--- config.mk ---
export PLATFORM = asap7
export DESIGN_NAME = mult_div_unit_flat
export DESIGN_NICKNAME = d
export VERILOG_FILES = /design/src/rtl/mult_div_unit_if.sv /design/src/rtl/mult_div_unit.sv /design/src/flat_wrapper.sv
export SDC_FILE = /design/constraint.sdc
export NUM_CORES = 1
export LEC_CHECK = 0
export BUFFER_PORTS_ARGS = -buffer_cell BUFx3_ASAP7_75t_R
export CORE_MARGIN = 0.5
export CORE_UTILIZATION = 40
export CORNER = BC
export CTS_CLUSTER_DIAMETER = 15
export CTS_CLUSTER_SIZE = 12
export DETAILED_ROUTE_END_ITERATION = 8
export SYNTH_ARGS = -nofsm -noshare
export SYNTH_HDL_FRONTEND = slang
export SYNTH_SLANG_ARGS = --single-unit
--- constraint.sdc ---
# times in ps, capacitances in fF
create_clock -name clk -period 880 [get_ports clk]
set_input_delay 176 -clock clk [delete_from_list [all_inputs] [get_ports clk]]
set_output_delay 176 -clock clk [all_outputs]
set_load 0.5 [all_outputs]
--- src/rtl/mult_div_unit_if.sv ---
// mult_div_unit_if: request/response bundle between the control unit and the
// sequential multiply/divide unit.
//   start_mult, start_div : operation requests (level, sampled while idle)
//   a, b                  : operands (rs, rt)
//   busy, done, div_zero  : status back to the control unit
//   hi, lo                : result pair for the HI/LO register mux
interface mult_div_unit_if;
  logic        start_mult;
  logic        start_div;
  logic [31:0] a;
  logic [31:0] b;
  logic        busy;
  logic        done;
  logic        div_zero;
  logic [31:0] hi;
  logic [31:0] lo;

  modport master (
    output start_mult, start_div, a, b,
    input  busy, done, div_zero, hi, lo
  );

  modport slave (
    input  start_mult, start_div, a, b,
    output busy, done, div_zero, hi, lo
  );
endinterface

--- src/rtl/mult_div_unit.sv ---
// mult_div_unit: sequential signed 32x32 multiply / 32/32 divide.
// Works on operand magnitudes for 32 iterations (shift-add multiply or
// restoring divide), fixes up signs in one extra cycle, then pulses done.
// Ports:
//   clk    : clock, rising edge
//   reset  : asynchronous, active-high
//   bus    : mult_div_unit_if.slave (start_mult/start_div/a/b in,
//            busy/done/div_zero/hi/lo out)
// Build option:
//   MULTDIV_DIVZERO_EXC_EN : when defined, a divide with b==0 skips the
//   iteration, goes straight to DONE with div_zero set and leaves hi/lo
//   untouched. When undefined, div_zero is tied to 0 and a zero divisor runs
//   the normal divide.
module mult_div_unit (
  input  logic            clk,
  input  logic            reset,
  mult_div_unit_if.slave  bus
);

  typedef enum logic [2:0] {S_IDLE, S_MULT, S_DIV, S_FIX, S_DONE} state_t;

  state_t      state_q, state_d;
  logic [5:0]  cnt_q;
  logic [31:0] abs_a_q, abs_b_q;
  logic        sa_q, sb_q, is_div_q;
  logic [31:0] acc_hi_q;   // multiply: upper product / divide: remainder
  logic [31:0] acc_lo_q;   // multiply: multiplier    / divide: quotient
  logic [31:0] hi_q, lo_q;

  logic        accept;
  logic        div_trap;
  logic [31:0] a_abs, b_abs;
  logic [32:0] mul_sum;
  logic [32:0] div_sh;
  logic        div_ge;
  logic [31:0] div_rem;
  logic [63:0] prod, prod_neg;

  assign accept = (state_q == S_IDLE) && (bus.start_mult || bus.start_div);

`ifdef MULTDIV_DIVZERO_EXC_EN
  logic dz_q;
  assign div_trap = bus.start_div && !bus.start_mult && (bus.b == 32'd0);
`else
  assign div_trap = 1'b0;
`endif

  // 0x80000000 negates to itself, which is exactly its unsigned magnitude
  assign a_abs = bus.a[31] ? (~bus.a + 32'd1) : bus.a;
  assign b_abs = bus.b[31] ? (~bus.b + 32'd1) : bus.b;

  // 33-bit sum keeps the carry that becomes acc_hi[31] after the shift
  assign mul_sum = {1'b0, acc_hi_q} + (acc_lo_q[0] ? {1'b0, abs_a_q} : 33'd0);

  // Shifted partial remainder needs 33 bits for the compare; the remainder
  // after a restoring step is always < |b|, so 32 bits suffice to store it.
  assign div_sh  = {acc_hi_q, acc_lo_q[31]};
  assign div_ge  = div_sh >= {1'b0, abs_b_q};
  assign div_rem = div_ge ? (div_sh[31:0] - abs_b_q) : div_sh[31:0];

  assign prod     = {acc_hi_q, acc_lo_q};
  assign prod_neg = ~prod + 64'd1;

  // State register
  always_ff @(posedge clk or posedge reset) begin
    if (reset) state_q <= S_IDLE;
    else       state_q <= state_d;
  end

  // Next-state logic
  always_comb begin
    state_d = state_q;
    case (state_q)
      S_IDLE: begin
        if (bus.start_mult)     state_d = S_MULT;
        else if (bus.start_div) state_d = div_trap ? S_DONE : S_DIV;
      end
      S_MULT:  if (cnt_q == 6'd31) state_d = S_FIX;
      S_DIV:   if (cnt_q == 6'd31) state_d = S_FIX;
      S_FIX:   state_d = S_DONE;
      S_DONE:  state_d = S_IDLE;
      default: state_d = S_IDLE;
    endcase
  end

  // Outputs
  always_comb begin
    bus.busy     = (state_q == S_MULT) || (state_q == S_DIV) || (state_q == S_FIX);
    bus.done     = (state_q == S_DONE);
`ifdef MULTDIV_DIVZERO_EXC_EN
    bus.div_zero = (state_q == S_DONE) && dz_q;
`else
    bus.div_zero = 1'b0;
`endif
    bus.hi       = hi_q;
    bus.lo       = lo_q;
  end

  // Datapath
  always_ff @(posedge clk or posedge reset) begin
    if (reset) begin
      cnt_q    <= '0;
      abs_a_q  <= '0;
      abs_b_q  <= '0;
      sa_q     <= 1'b0;
      sb_q     <= 1'b0;
      is_div_q <= 1'b0;
      acc_hi_q <= '0;
      acc_lo_q <= '0;
      hi_q     <= '0;
      lo_q     <= '0;
    end else begin
      case (state_q)
        S_IDLE: if (accept) begin
          abs_a_q  <= a_abs;
          abs_b_q  <= b_abs;
          sa_q     <= bus.a[31];
          sb_q     <= bus.b[31];
          is_div_q <= !bus.start_mult;
          cnt_q    <= '0;
          acc_hi_q <= '0;
          acc_lo_q <= bus.start_mult ? b_abs : a_abs;
        end
        S_MULT: begin
          acc_hi_q <= mul_sum[32:1];
          acc_lo_q <= {mul_sum[0], acc_lo_q[31:1]};
          cnt_q    <= cnt_q + 6'd1;
        end
        S_DIV: begin
          acc_hi_q <= div_rem;
          acc_lo_q <= {acc_lo_q[30:0], div_ge};
          cnt_q    <= cnt_q + 6'd1;
        end
        S_FIX: begin
          if (!is_div_q) begin
            {hi_q, lo_q} <= (sa_q ^ sb_q) ? prod_neg : prod;
          end else begin
            lo_q <= (sa_q ^ sb_q) ? (~acc_lo_q + 32'd1) : acc_lo_q;
            hi_q <= sa_q ? (~acc_hi_q + 32'd1) : acc_hi_q;
          end
        end
        default: ;
      endcase
    end
  end

`ifdef MULTDIV_DIVZERO_EXC_EN
  // Trap flag is captured on every acceptance so a stale flag never leaks
  always_ff @(posedge clk or posedge reset) begin
    if (reset)       dz_q <= 1'b0;
    else if (accept) dz_q <= div_trap;
  end
`endif

endmodule

--- src/flat_wrapper.sv ---
// flat-port wrapper written by rule: the top's interface ports become plain ports
module mult_div_unit_flat 
  (clk, reset, bus_start_mult, bus_start_div, bus_a, bus_b, bus_busy, bus_done, bus_div_zero, bus_hi, bus_lo);
  mult_div_unit_if bus_i ();
  input  logic clk;
  input  logic reset;
  input wire logic [$bits(bus_i.start_mult)-1:0] bus_start_mult;
  input wire logic [$bits(bus_i.start_div)-1:0] bus_start_div;
  input wire logic [$bits(bus_i.a)-1:0] bus_a;
  input wire logic [$bits(bus_i.b)-1:0] bus_b;
  output wire logic [$bits(bus_i.busy)-1:0] bus_busy;
  output wire logic [$bits(bus_i.done)-1:0] bus_done;
  output wire logic [$bits(bus_i.div_zero)-1:0] bus_div_zero;
  output wire logic [$bits(bus_i.hi)-1:0] bus_hi;
  output wire logic [$bits(bus_i.lo)-1:0] bus_lo;
  assign bus_i.start_mult = bus_start_mult;
  assign bus_i.start_div = bus_start_div;
  assign bus_i.a = bus_a;
  assign bus_i.b = bus_b;
  assign bus_busy = bus_i.busy;
  assign bus_done = bus_i.done;
  assign bus_div_zero = bus_i.div_zero;
  assign bus_hi = bus_i.hi;
  assign bus_lo = bus_i.lo;
  mult_div_unit u_core (.clk(clk), .reset(reset), .bus(bus_i));
endmodule
# --- Word level (Yosys, flattened, before mapping) ---
# Index checks and enable logic that the tools add are counted.
word_totals:
  ff_bits: 204
  wordCells: 67
op_classes:
  n_addsub: 8
  magnitude_cmp: 1
  eq_ne: 8
  n_mux: 20
  bitwise_logic: 6
  reduce_logical: 13
ops:
  columns: ["cell", "count"]
  rows:
  - ["32-bit 2-to-1 mux", 11]
  - ["32-bit case mux with 3 select lines", 2]
  - ["32-bit by 1-bit adder with 32-bit output (second input constant)", 4]
  - ["32-bit inverter", 4]
  - ["64-bit by 1-bit adder with 64-bit output (second input constant)", 1]
  - ["64-bit 2-to-1 mux", 1]
  - ["64-bit inverter", 1]
  - ["32-bit by 33-bit adder with 33-bit output", 1]
  - ["33-bit by 32-bit greater-or-equal comparator with 1-bit output", 1]
  - ["32-bit subtractor", 1]
  - ["6-bit case mux with 2 select lines", 1]
  - ["3-bit 2-to-1 mux", 3]
  - ["3-bit case mux with 3 select lines", 1]
  - ["2-bit AND reduction", 4]
  - ["6-bit by 1-bit adder with 6-bit output (second input constant)", 1]
  - ["3-bit by 2-bit equality test with 1-bit output (second input constant)", 2]
  - ["6-bit by 5-bit equality test with 1-bit output (second input constant)", 1]
  - ["6-bit 2-to-1 mux", 1]
  - ["2-bit by 1-bit != test with 1-bit output (second input constant)", 2]
  - ["3-bit by 1-bit equality test with 1-bit output (second input constant)", 1]
  - ["3-bit equality test (second input constant)", 1]
  - ["3-bit logical NOT", 1]
  - ["1-bit logical OR", 3]
  - ["3-bit != test (second input constant)", 1]
  - ["other kinds (6)", 6]

# --- Logic depth before layout (Yosys ltp) ---
# Gate-level depths: netlist of run 1.
logic_depth:
  word_depth: 6
  depth_mapped: 19

# --- Worst setup path before layout of run 1 ---
# Ideal clock, no wire load.
synth_path:
  path_type: "register -> register"
  from: "reg u_core.acc_lo_q[0]"
  to: "reg u_core.acc_hi_q[29]"
  setup_time_ps: 14.9
  t_arrival_ps: 465.1
  t_required_ps: 865.1
  path_slack_ps: 400.0
  path_stages_with_launch: 20
  period_less_slack_ps: 480.0
  path_cell_list: "DFFASRHQNx1 > BUFx3 > BUFx3 > BUFx2 > BUFx2 > BUFx2 > BUFx2 > BUFx2 > NOR2x1 > FAx1 > AO21x1 > AO221x1 > AOI211x1 > OA211x2 > AOI221x1 > OR3x1 > OA22x2 > OA222x2 > XNOR2x2 > AO221x1"
synth_between:
  elab_chain_len: 3
synth_rtl:
  columns: ["item", "line", "source"]
  rows:
  - ["from (decl)", "mult_div_unit.sv:27", "logic [31:0] acc_lo_q;"]
  - ["from (signal assigned)", "mult_div_unit.sv:122", "acc_lo_q <= bus.start_mult ? b_abs : a_abs;"]
  - ["from (signal assigned)", "mult_div_unit.sv:126", "acc_lo_q <= {mul_sum[0], acc_lo_q[31:1]};"]
  - ["from (signal assigned)", "mult_div_unit.sv:131", "acc_lo_q <= {acc_lo_q[30:0], div_ge};"]
  - ["32-bit 2-to-1 mux", "mult_div_unit.sv:53", "assign mul_sum = {1'b0, acc_hi_q} + (acc_lo_q[0] ? {1'b0, abs_a_q} : 33'd0);"]
  - ["32-bit by 33-bit adder with 33-bit output", "mult_div_unit.sv:53", null]
  - ["32-bit case mux with 3 select lines", "mult_div_unit.sv:113", "case (state_q)"]
  - ["to (signal assigned)", "mult_div_unit.sv:125", "acc_hi_q <= mul_sum[32:1];"]
  - ["to (signal assigned)", "mult_div_unit.sv:130", "acc_hi_q <= div_rem;"]
  - ["to (decl)", "mult_div_unit.sv:26", "logic [31:0] acc_hi_q;"]
# Every way passes these cells.
# A chain may end at the register's enable or synchronous reset.

# --- Final worst setup path of run 1 ---
# Ends and elaborated chain as after synthesis.

==> out/qor.yml, run 1 <==
worst_setup_path:
  reg2reg_slack_ps: 395
  cpMostUsedCell: "OA211x2"
  crit_family: "compound AO/OA/AOI/OAI gates"
  cpMaxStageDelayCell: "DFFASRHQNx1"
  required_ps: 931
  cp.buffers_inverters: 2
  cp-startpoint: "u_core.acc_lo_q[0]"
  timing.rr.start: "u_core.acc_lo_q[0]"
  cp_data_arrival_time_ps: 536
  path_depth: 11
  r2r_cells: 11
  crit_chain: "BUFx6f -> BUFx16f -> OR5x1 -> AO33x2 -> OR3x1 -> OA211x2 -> OA211x2 -> OA22x2 -> OA222x2 -> XNOR2x2 -> AO221x1"
  slowest_delay_ps: 102
  end_kind: "register"
  r2r-end: "u_core.acc_hi_q[29]"
  start_kind: "register"
  critPathKind: "register to register"
  crit_fanout: 73
cts:
  clk_latency_ps: 70
  hold_buffers: 0
  post_cts_resized: 0
  root_buffer: "BUFx8"
  cts_made_buffers: 20
  cts_tree: "built"
  htree_levels: 1
  clkTransAtPathRegs_ps: 10
  cts.sink_count: 204
  clock_path_buffers: 3
  postCtsSetupRepairBufs: 0
yosys:
  synth-async-reset-ratio_pct: 100
  synth.distinct_cells: 49
  netlist_area_um2: 281
  post_synth.cell_area_avg_um2: 0.130
  ys_warn_count: 1
  synth_cells: 2165
  yosysSeqAreaShare_pct: 27.6
  synthFlopType: "DFFASRHQNx1"
  synth_seq_cells: 204
detailed_routing:
  routed_wl_um: 7890
  drt_iter0_drc: 657
  dr_total_vias: 22000
  post-route-drc-count: 0
  routedWlPerCell_um: 3.03
  dr.pass1.iters: 4
  drtAntennaViolNets: 0
  vias_per_cell: 8.44
run_status:
  outcome: "completed"
timing:
  setup_violations: 0
  period_needed_ps: 485
  final.setup.worst_slack_ps: 395
  drv_slew: 0
  fin_crit_sh_pct: 55.1
  tightest_slew_ps: 260
  tns_ps: 0
  finClkSkew_ps: 7.70
  fmax_mhz: 2060
  grt_setup_unrepaired: "no"
  relSlewSlack_pct: 18.6
  finalHoldViolCount: 0
layout:
  drive_gt1_share_pct: 42.4
  fin_area_um2: 303
  diodes: 0
  layout.nets: 2431
  syn_to_final_growth_pct: 8.04
floorplan:
  dieArea_um2: 755
  pin_count: 135
  initial_utilization_pct: 40.6
  num_rows: 97
  core_um2: 692
  die_w_um: 27.5
  fp.dieH_um: 27.5
grt:
  grt_max_degree: 84
  grtUsageTotal_pct: 12.1
  grt_first_pass_wirelength_um: 11400
  grt_pass1_vias: 18900
  grt_overflow: 0
min_path:
  hold_end: "u_core.cnt_q[3]"
  min-delay-start: "u_core.cnt_q[3]"
  hold_path_depth: 1
  hp-class: "register to register"
place:
  hpwl_um: 6050
  place_congestion: 0.608
  dp_slack_ps: 388
  io_buffers: 133
  placed_cell_area_um2: 296
power_and_ir_drop:
  ir_worst_vdd_mv: 3.71
  p_per_area_nw_per_um2: 13800
  leakage_nw: 183
  p_total_w: 0.00418
flow_run:
  drv.max_cap_violation_count: 0
kinds of logic (layout without fill, tap and decap cells):
logic type / after synthesis / after routing / share of synthesized area, %
AND/OR/NAND/NOR: 674 / 674 / 22.0
other: 2 / 205 / 0.0312
flip-flops: 204 / 204 / 27.6
buffers and inverters: 336 / 328 / 7.12
XOR/XNOR: 242 / 242 / 13.9
AO/OA/AOI/OAI: 673 / 673 / 27.8
adder cells (fa/ha/maj): 34 / 34 / 1.64
area by class of cell:
type | count | area [um2]
clock buffers | 21 | 6.30
fillers | 3527 | 389
inverters | 161 | 7.09
multi-input cells | 1623 | 183
flip-flops and latches | 204 | 77.3
well taps | 243 | 7.09
tie cells | 205 | 8.97
repair buffers | 146 | 13.1
metal layers:
metal / track usage, % / wire length [um]
M2: 29.6 / 3010
M3: 24.9 / 3900
M4: 2.48 / 788
M5: 1.89 / 194
M6: 0 / 0
M7: 0 / 0
synthesized netlist by cell type (3+ instances only):
cell type    count  area [um2]
AND5x1          13        1.52
AOI22x1          5       0.729
OR3x4            3       0.394
XOR2x2          43        6.90
OR4x2            3       0.350
NAND2x1        101        8.84
OAI21x1         43        5.02
DFFASRHQNx1    204        77.3
OA211x2         62        7.23
AOI221x1         5        1.02
NOR3x1           6       0.962
BUFx2          169        12.3
NOR2x1          48        4.20
OR4x1           21        2.14
OA21x2         160        16.3
AO22x1           7       0.919
MAJx2           32        4.20
AOI21x1         84        9.80
XNOR2x1          3       0.525
OAI22x1          8        1.17
OR3x1           83        7.26
AND3x1          69        6.04
AO21x1         184        16.1
AOI211x1        13        2.27
AND2x2         201        17.6
OA22x2           7        1.02
AO33x2           3       0.437
AO32x1          12        1.40
OA222x2         23        4.02
BUFx3            4       0.350
AO221x1         21        3.06
INVx1          160        7.00
OR2x2           58        5.07
OA31x2           7        1.53
AO211x2          9        2.10
AO222x2         13        2.27
XNOR2x2        196        31.4
AND4x1          52        5.31
AO31x2           5        1.17
OR5x1           11        1.28
state kept, by name, indices dropped and copies added (netlist names), 3 cells and up:
name / cells
u_core.acc_lo_q: 32
u_core.abs_b_q: 32
u_core.acc_hi_q: 32
u_core.abs_a_q: 32
u_core.state_q: 3
u_core.cnt_q: 6
u_core.bus.lo: 32
u_core.bus.hi: 32
worst max-delay path by stage:
stage,to,slack (ps)
global placement,u_core.acc_lo_q[27],389
floorplan,u_core.abs_a_q[0],318
detailed placement,u_core.acc_lo_q[27],388
finish,u_core.acc_hi_q[29],395
global route,u_core.acc_hi_q[29],405
CTS,u_core.acc_hi_q[29],408
worst register-to-register path: stages, from the launching register on:
cell	delay (ps)
DFFASRHQNx1	102
BUFx6f	41
BUFx16f	35
OR5x1	94
AO33x2	33
OR3x1	27
OA211x2	29
OA211x2	22
OA22x2	22
OA222x2	25
XNOR2x2	22
AO221x1	18
power by group:
part | switching, W | internal (W) | total, W
clock network | 0.000140 | 0.000201 | 0.000342
registers | 0.000359 | 0.000607 | 0.000966
logic | 0.00127 | 0.00161 | 0.00288
layout by cell type (no fill, tap or decap), types with 43 or more instances in the layout:
cell	n
XNOR2x2	196
TIEHIx1	204
OA211x2	62
NAND2x1	101
AO21x1	184
OAI21x1	43
INVx1	159
AND4x1	52
AOI21x1	84
XOR2x2	43
OR3x1	82
OA21x2	160
NOR2x1	48
AND2x2	201
AND3x1	68
DFFASRHQNx1	204
OR2x2	58
BUFx3	143
stage by stage:
step / utilization (%) / cells / hold WS, ps
2_1_floorplan: - / 2368 / 37.9
3_3_place_gp: 42.9 / 2581 / 39.0
3_5_place_dp: 42.9 / 2581 / 39.4
4_1_cts: 43.8 / 2602 / 39.6
5_1_grt: 43.8 / 2603 / 41.3
6_report: 43.8 / 2603 / 39.3
Note: power is estimated with default switching activity, not from simulation.
==> run 2, diff against run 1 <==
==> constraint.sdc (replaced) <==
# times in ps, capacitances in fF
create_clock -name clk -period 430 [get_ports clk]
set_input_delay 86 -clock clk [delete_from_list [all_inputs] [get_ports clk]]
set_output_delay 86 -clock clk [all_outputs]
set_load 0.5 [all_outputs]
==> out/qor.yml, run 2 (synthesis results as in run 1) <==
run_status:
  outcome: "completed"
detailed_routing:
  drt_iter0_drc: 584  # -11%
  routed_wl_um: 7930  # +0.54%
  drtAntennaViolNets: 0  # unchanged
  route.layer.m2.wl_um: 3030  # +0.63%
  routedWlPerCell_um: 3.00  # -0.98%
  wl_m3_um: 3900  # +0.10%
  dr_total_vias: 22100  # +0.69%
  post-route-drc-count: 0  # unchanged
  m4_length_um: 830  # +5.3%
  vias_per_cell: 8.37  # -0.84%
  dr.pass1.iters: 4  # unchanged
floorplan:
  dieArea_um2: 755  # unchanged
  initial_utilization_pct: 40.6  # unchanged
  pin_count: 135  # unchanged
  num_rows: 97  # unchanged
  core_um2: 692  # unchanged
  die_w_um: 27.5  # unchanged
  fp.dieH_um: 27.5  # unchanged
timing:
  finalHoldViolCount: 0  # unchanged
  finClkSkew_ps: 9.19  # +1.49 ps
  grt_setup_unrepaired: "no"
  tightest_slew_ps: 195  # -65.7 ps
  final.setup.worst_slack_ps: 36.5  # -359 ps
  relSlewSlack_pct: 39.1  # +21 points
  holdWs_ps: 32.3  # -7.05 ps
  drv_slew: 0  # unchanged
  setup_violations: 0  # unchanged
  fmax_mhz: 2540  # +23%
  fin_crit_sh_pct: 91.5  # +36 points
  period_needed_ps: 394  # -91.4 ps
grt:
  m4_usage_pct: 2.78  # +0.29 points
  use_m3_pct: 25.0  # +0.097 points
  grt_max_degree: 83  # -1.2%
  grt_use_m2_pct: 29.8  # +0.21 points
  busiest_layer: "M2"
  grt_overflow: 0  # unchanged
  grtUsageTotal_pct: 12.2  # +0.074 points
  grt_pass1_vias: 19000  # +0.47%
  grt_first_pass_wirelength_um: 11500  # +0.60%
place:
  dp_slack_ps: 26.9  # -361 ps
  io_buffers: 133  # unchanged
  hpwl_um: 6200  # +2.5%
  place_congestion: 0.607  # -0.16%
  placed_cell_area_um2: 300  # +1.3%
worst_setup_path:
  start_kind: "register"
  crit_family: "compound AO/OA/AOI/OAI gates"
  reg2reg_slack_ps: 36  # -359 ps
  path_depth: 12  # +1
  end_kind: "register"
  cpMaxStageDelayCell: "DFFASRHQNx1"
  r2r-end: "u_core.acc_hi_q[28]"
  crit_chain: "BUFx6f -> BUFx6f -> OAI21x1 -> AND4x1 -> AOI21x1 -> OR2x2 -> MAJx2 -> OA21x2 -> AO21x1 -> AND3x1 -> OR4x1 -> AO222x2"
  critPathKind: "register to register"
  cp_data_arrival_time_ps: 455  # -80 ps
  cp.buffers_inverters: 2  # unchanged
  r2r_cells: 12  # +1
  cp-startpoint: "u_core.acc_lo_q[0]"
  required_ps: 492  # -439 ps
  cpMostUsedCell: "BUFx6f"
  slowest_delay_ps: 48  # -54 ps
  timing.rr.start: "u_core.acc_lo_q[0]"
  crit_fanout: 55  # -25%
layout:
  drive_gt1_share_pct: 43.4  # +0.96 points
  diodes: 0  # unchanged
  fin_area_um2: 307  # +1.2%
  final_cell_mix: "DFFASRHQNx1, TIEHIx1, AND2x2, XNOR2x2, AO21x1"
  layout.nets: 2471  # +1.6%
  syn_to_final_growth_pct: 9.31
  utilization_pct: 44.3  # +0.52 points
cts:
  htree_levels: 1  # unchanged
  clock_path_buffers: 3  # unchanged
  root_buffer: "BUFx8"
  postCtsSetupRepairBufs: 0  # unchanged
  cts_made_buffers: 20  # unchanged
  cts.sink_count: 204  # unchanged
  hold_buffers: 0  # unchanged
  post_cts_resized: 0  # unchanged
  cts_tree: "built"
  clkTransAtPathRegs_ps: 10  # about the same
  clk_latency_ps: 72  # about the same
power_and_ir_drop:
  leakage_nw: 187  # +1.8%
  p_per_area_nw_per_um2: 28200  # +100%
  ir_worst_vdd_mv: 8.02  # +120%
flow_run:
  drv.max_cap_violation_count: 0  # unchanged
min_path:
  hp-class: "input port to async pin"
## run 2: cell count changes in the layout (fill, tap and decap cells not counted)
cell	delta
BUFx16f	-1
BUFx3	+36
BUFx6f	+5
INVx3	-1
INVx4	+1
## run 2: where the power goes
part	switching, W	internal (W)	total (W)	leakage [nW]
clock	0.000287	0.000413	0.000700	6.33
combinational	0.00279	0.00332	0.00611	156
sequential	0.000582	0.00124	0.00182	23.9
total	0.00366	0.00497	0.00863	187
## run 2: per-layer routing
metal  part of all wire (%)  vias up
M6                        0        0
M2                       38    12600
M5                      2.2        0
M4                       10      161
M1                        -     7827
M3                       49     1510
M7                        0        -
## run 2: worst max-delay path by stage
stage	end	slack (ps)
global placement	u_core.acc_lo_q[27]	29
global route	u_core.acc_hi_q[28]	36
finish	u_core.acc_hi_q[28]	36
detailed placement	u_core.acc_lo_q[27]	27
CTS	u_core.acc_hi_q[29]	54
floorplan	u_core.acc_hi_q[29]	-7
## run 2: cell type report
type | instances | area, um2
Tie cell | 205 | 8.97
Tap cell | 243 | 7.09
Fill cell | 3555 | 385
Inverter | 161 | 7.10
Sequential cell | 204 | 77.3
Multi-Input combinational cell | 1623 | 183
Timing Repair Buffer | 186 | 16.7
Clock buffer | 21 | 6.30
## run 2: stage by stage
| stage | TNS, ps | total power (W) | cells |
|---|---|---|---|
| after CTS | 0 | 0.00858 | 2643 |
| after floorplan | -7.48 | 0.00707 | 2368 |
| after global routing | 0 | 0.00888 | 2643 |
| after global placement | 0 | 0.00784 | 2622 |
| after detailed placement | 0 | 0.00788 | 2622 |
| final | 0 | 0.00863 | 2643 |
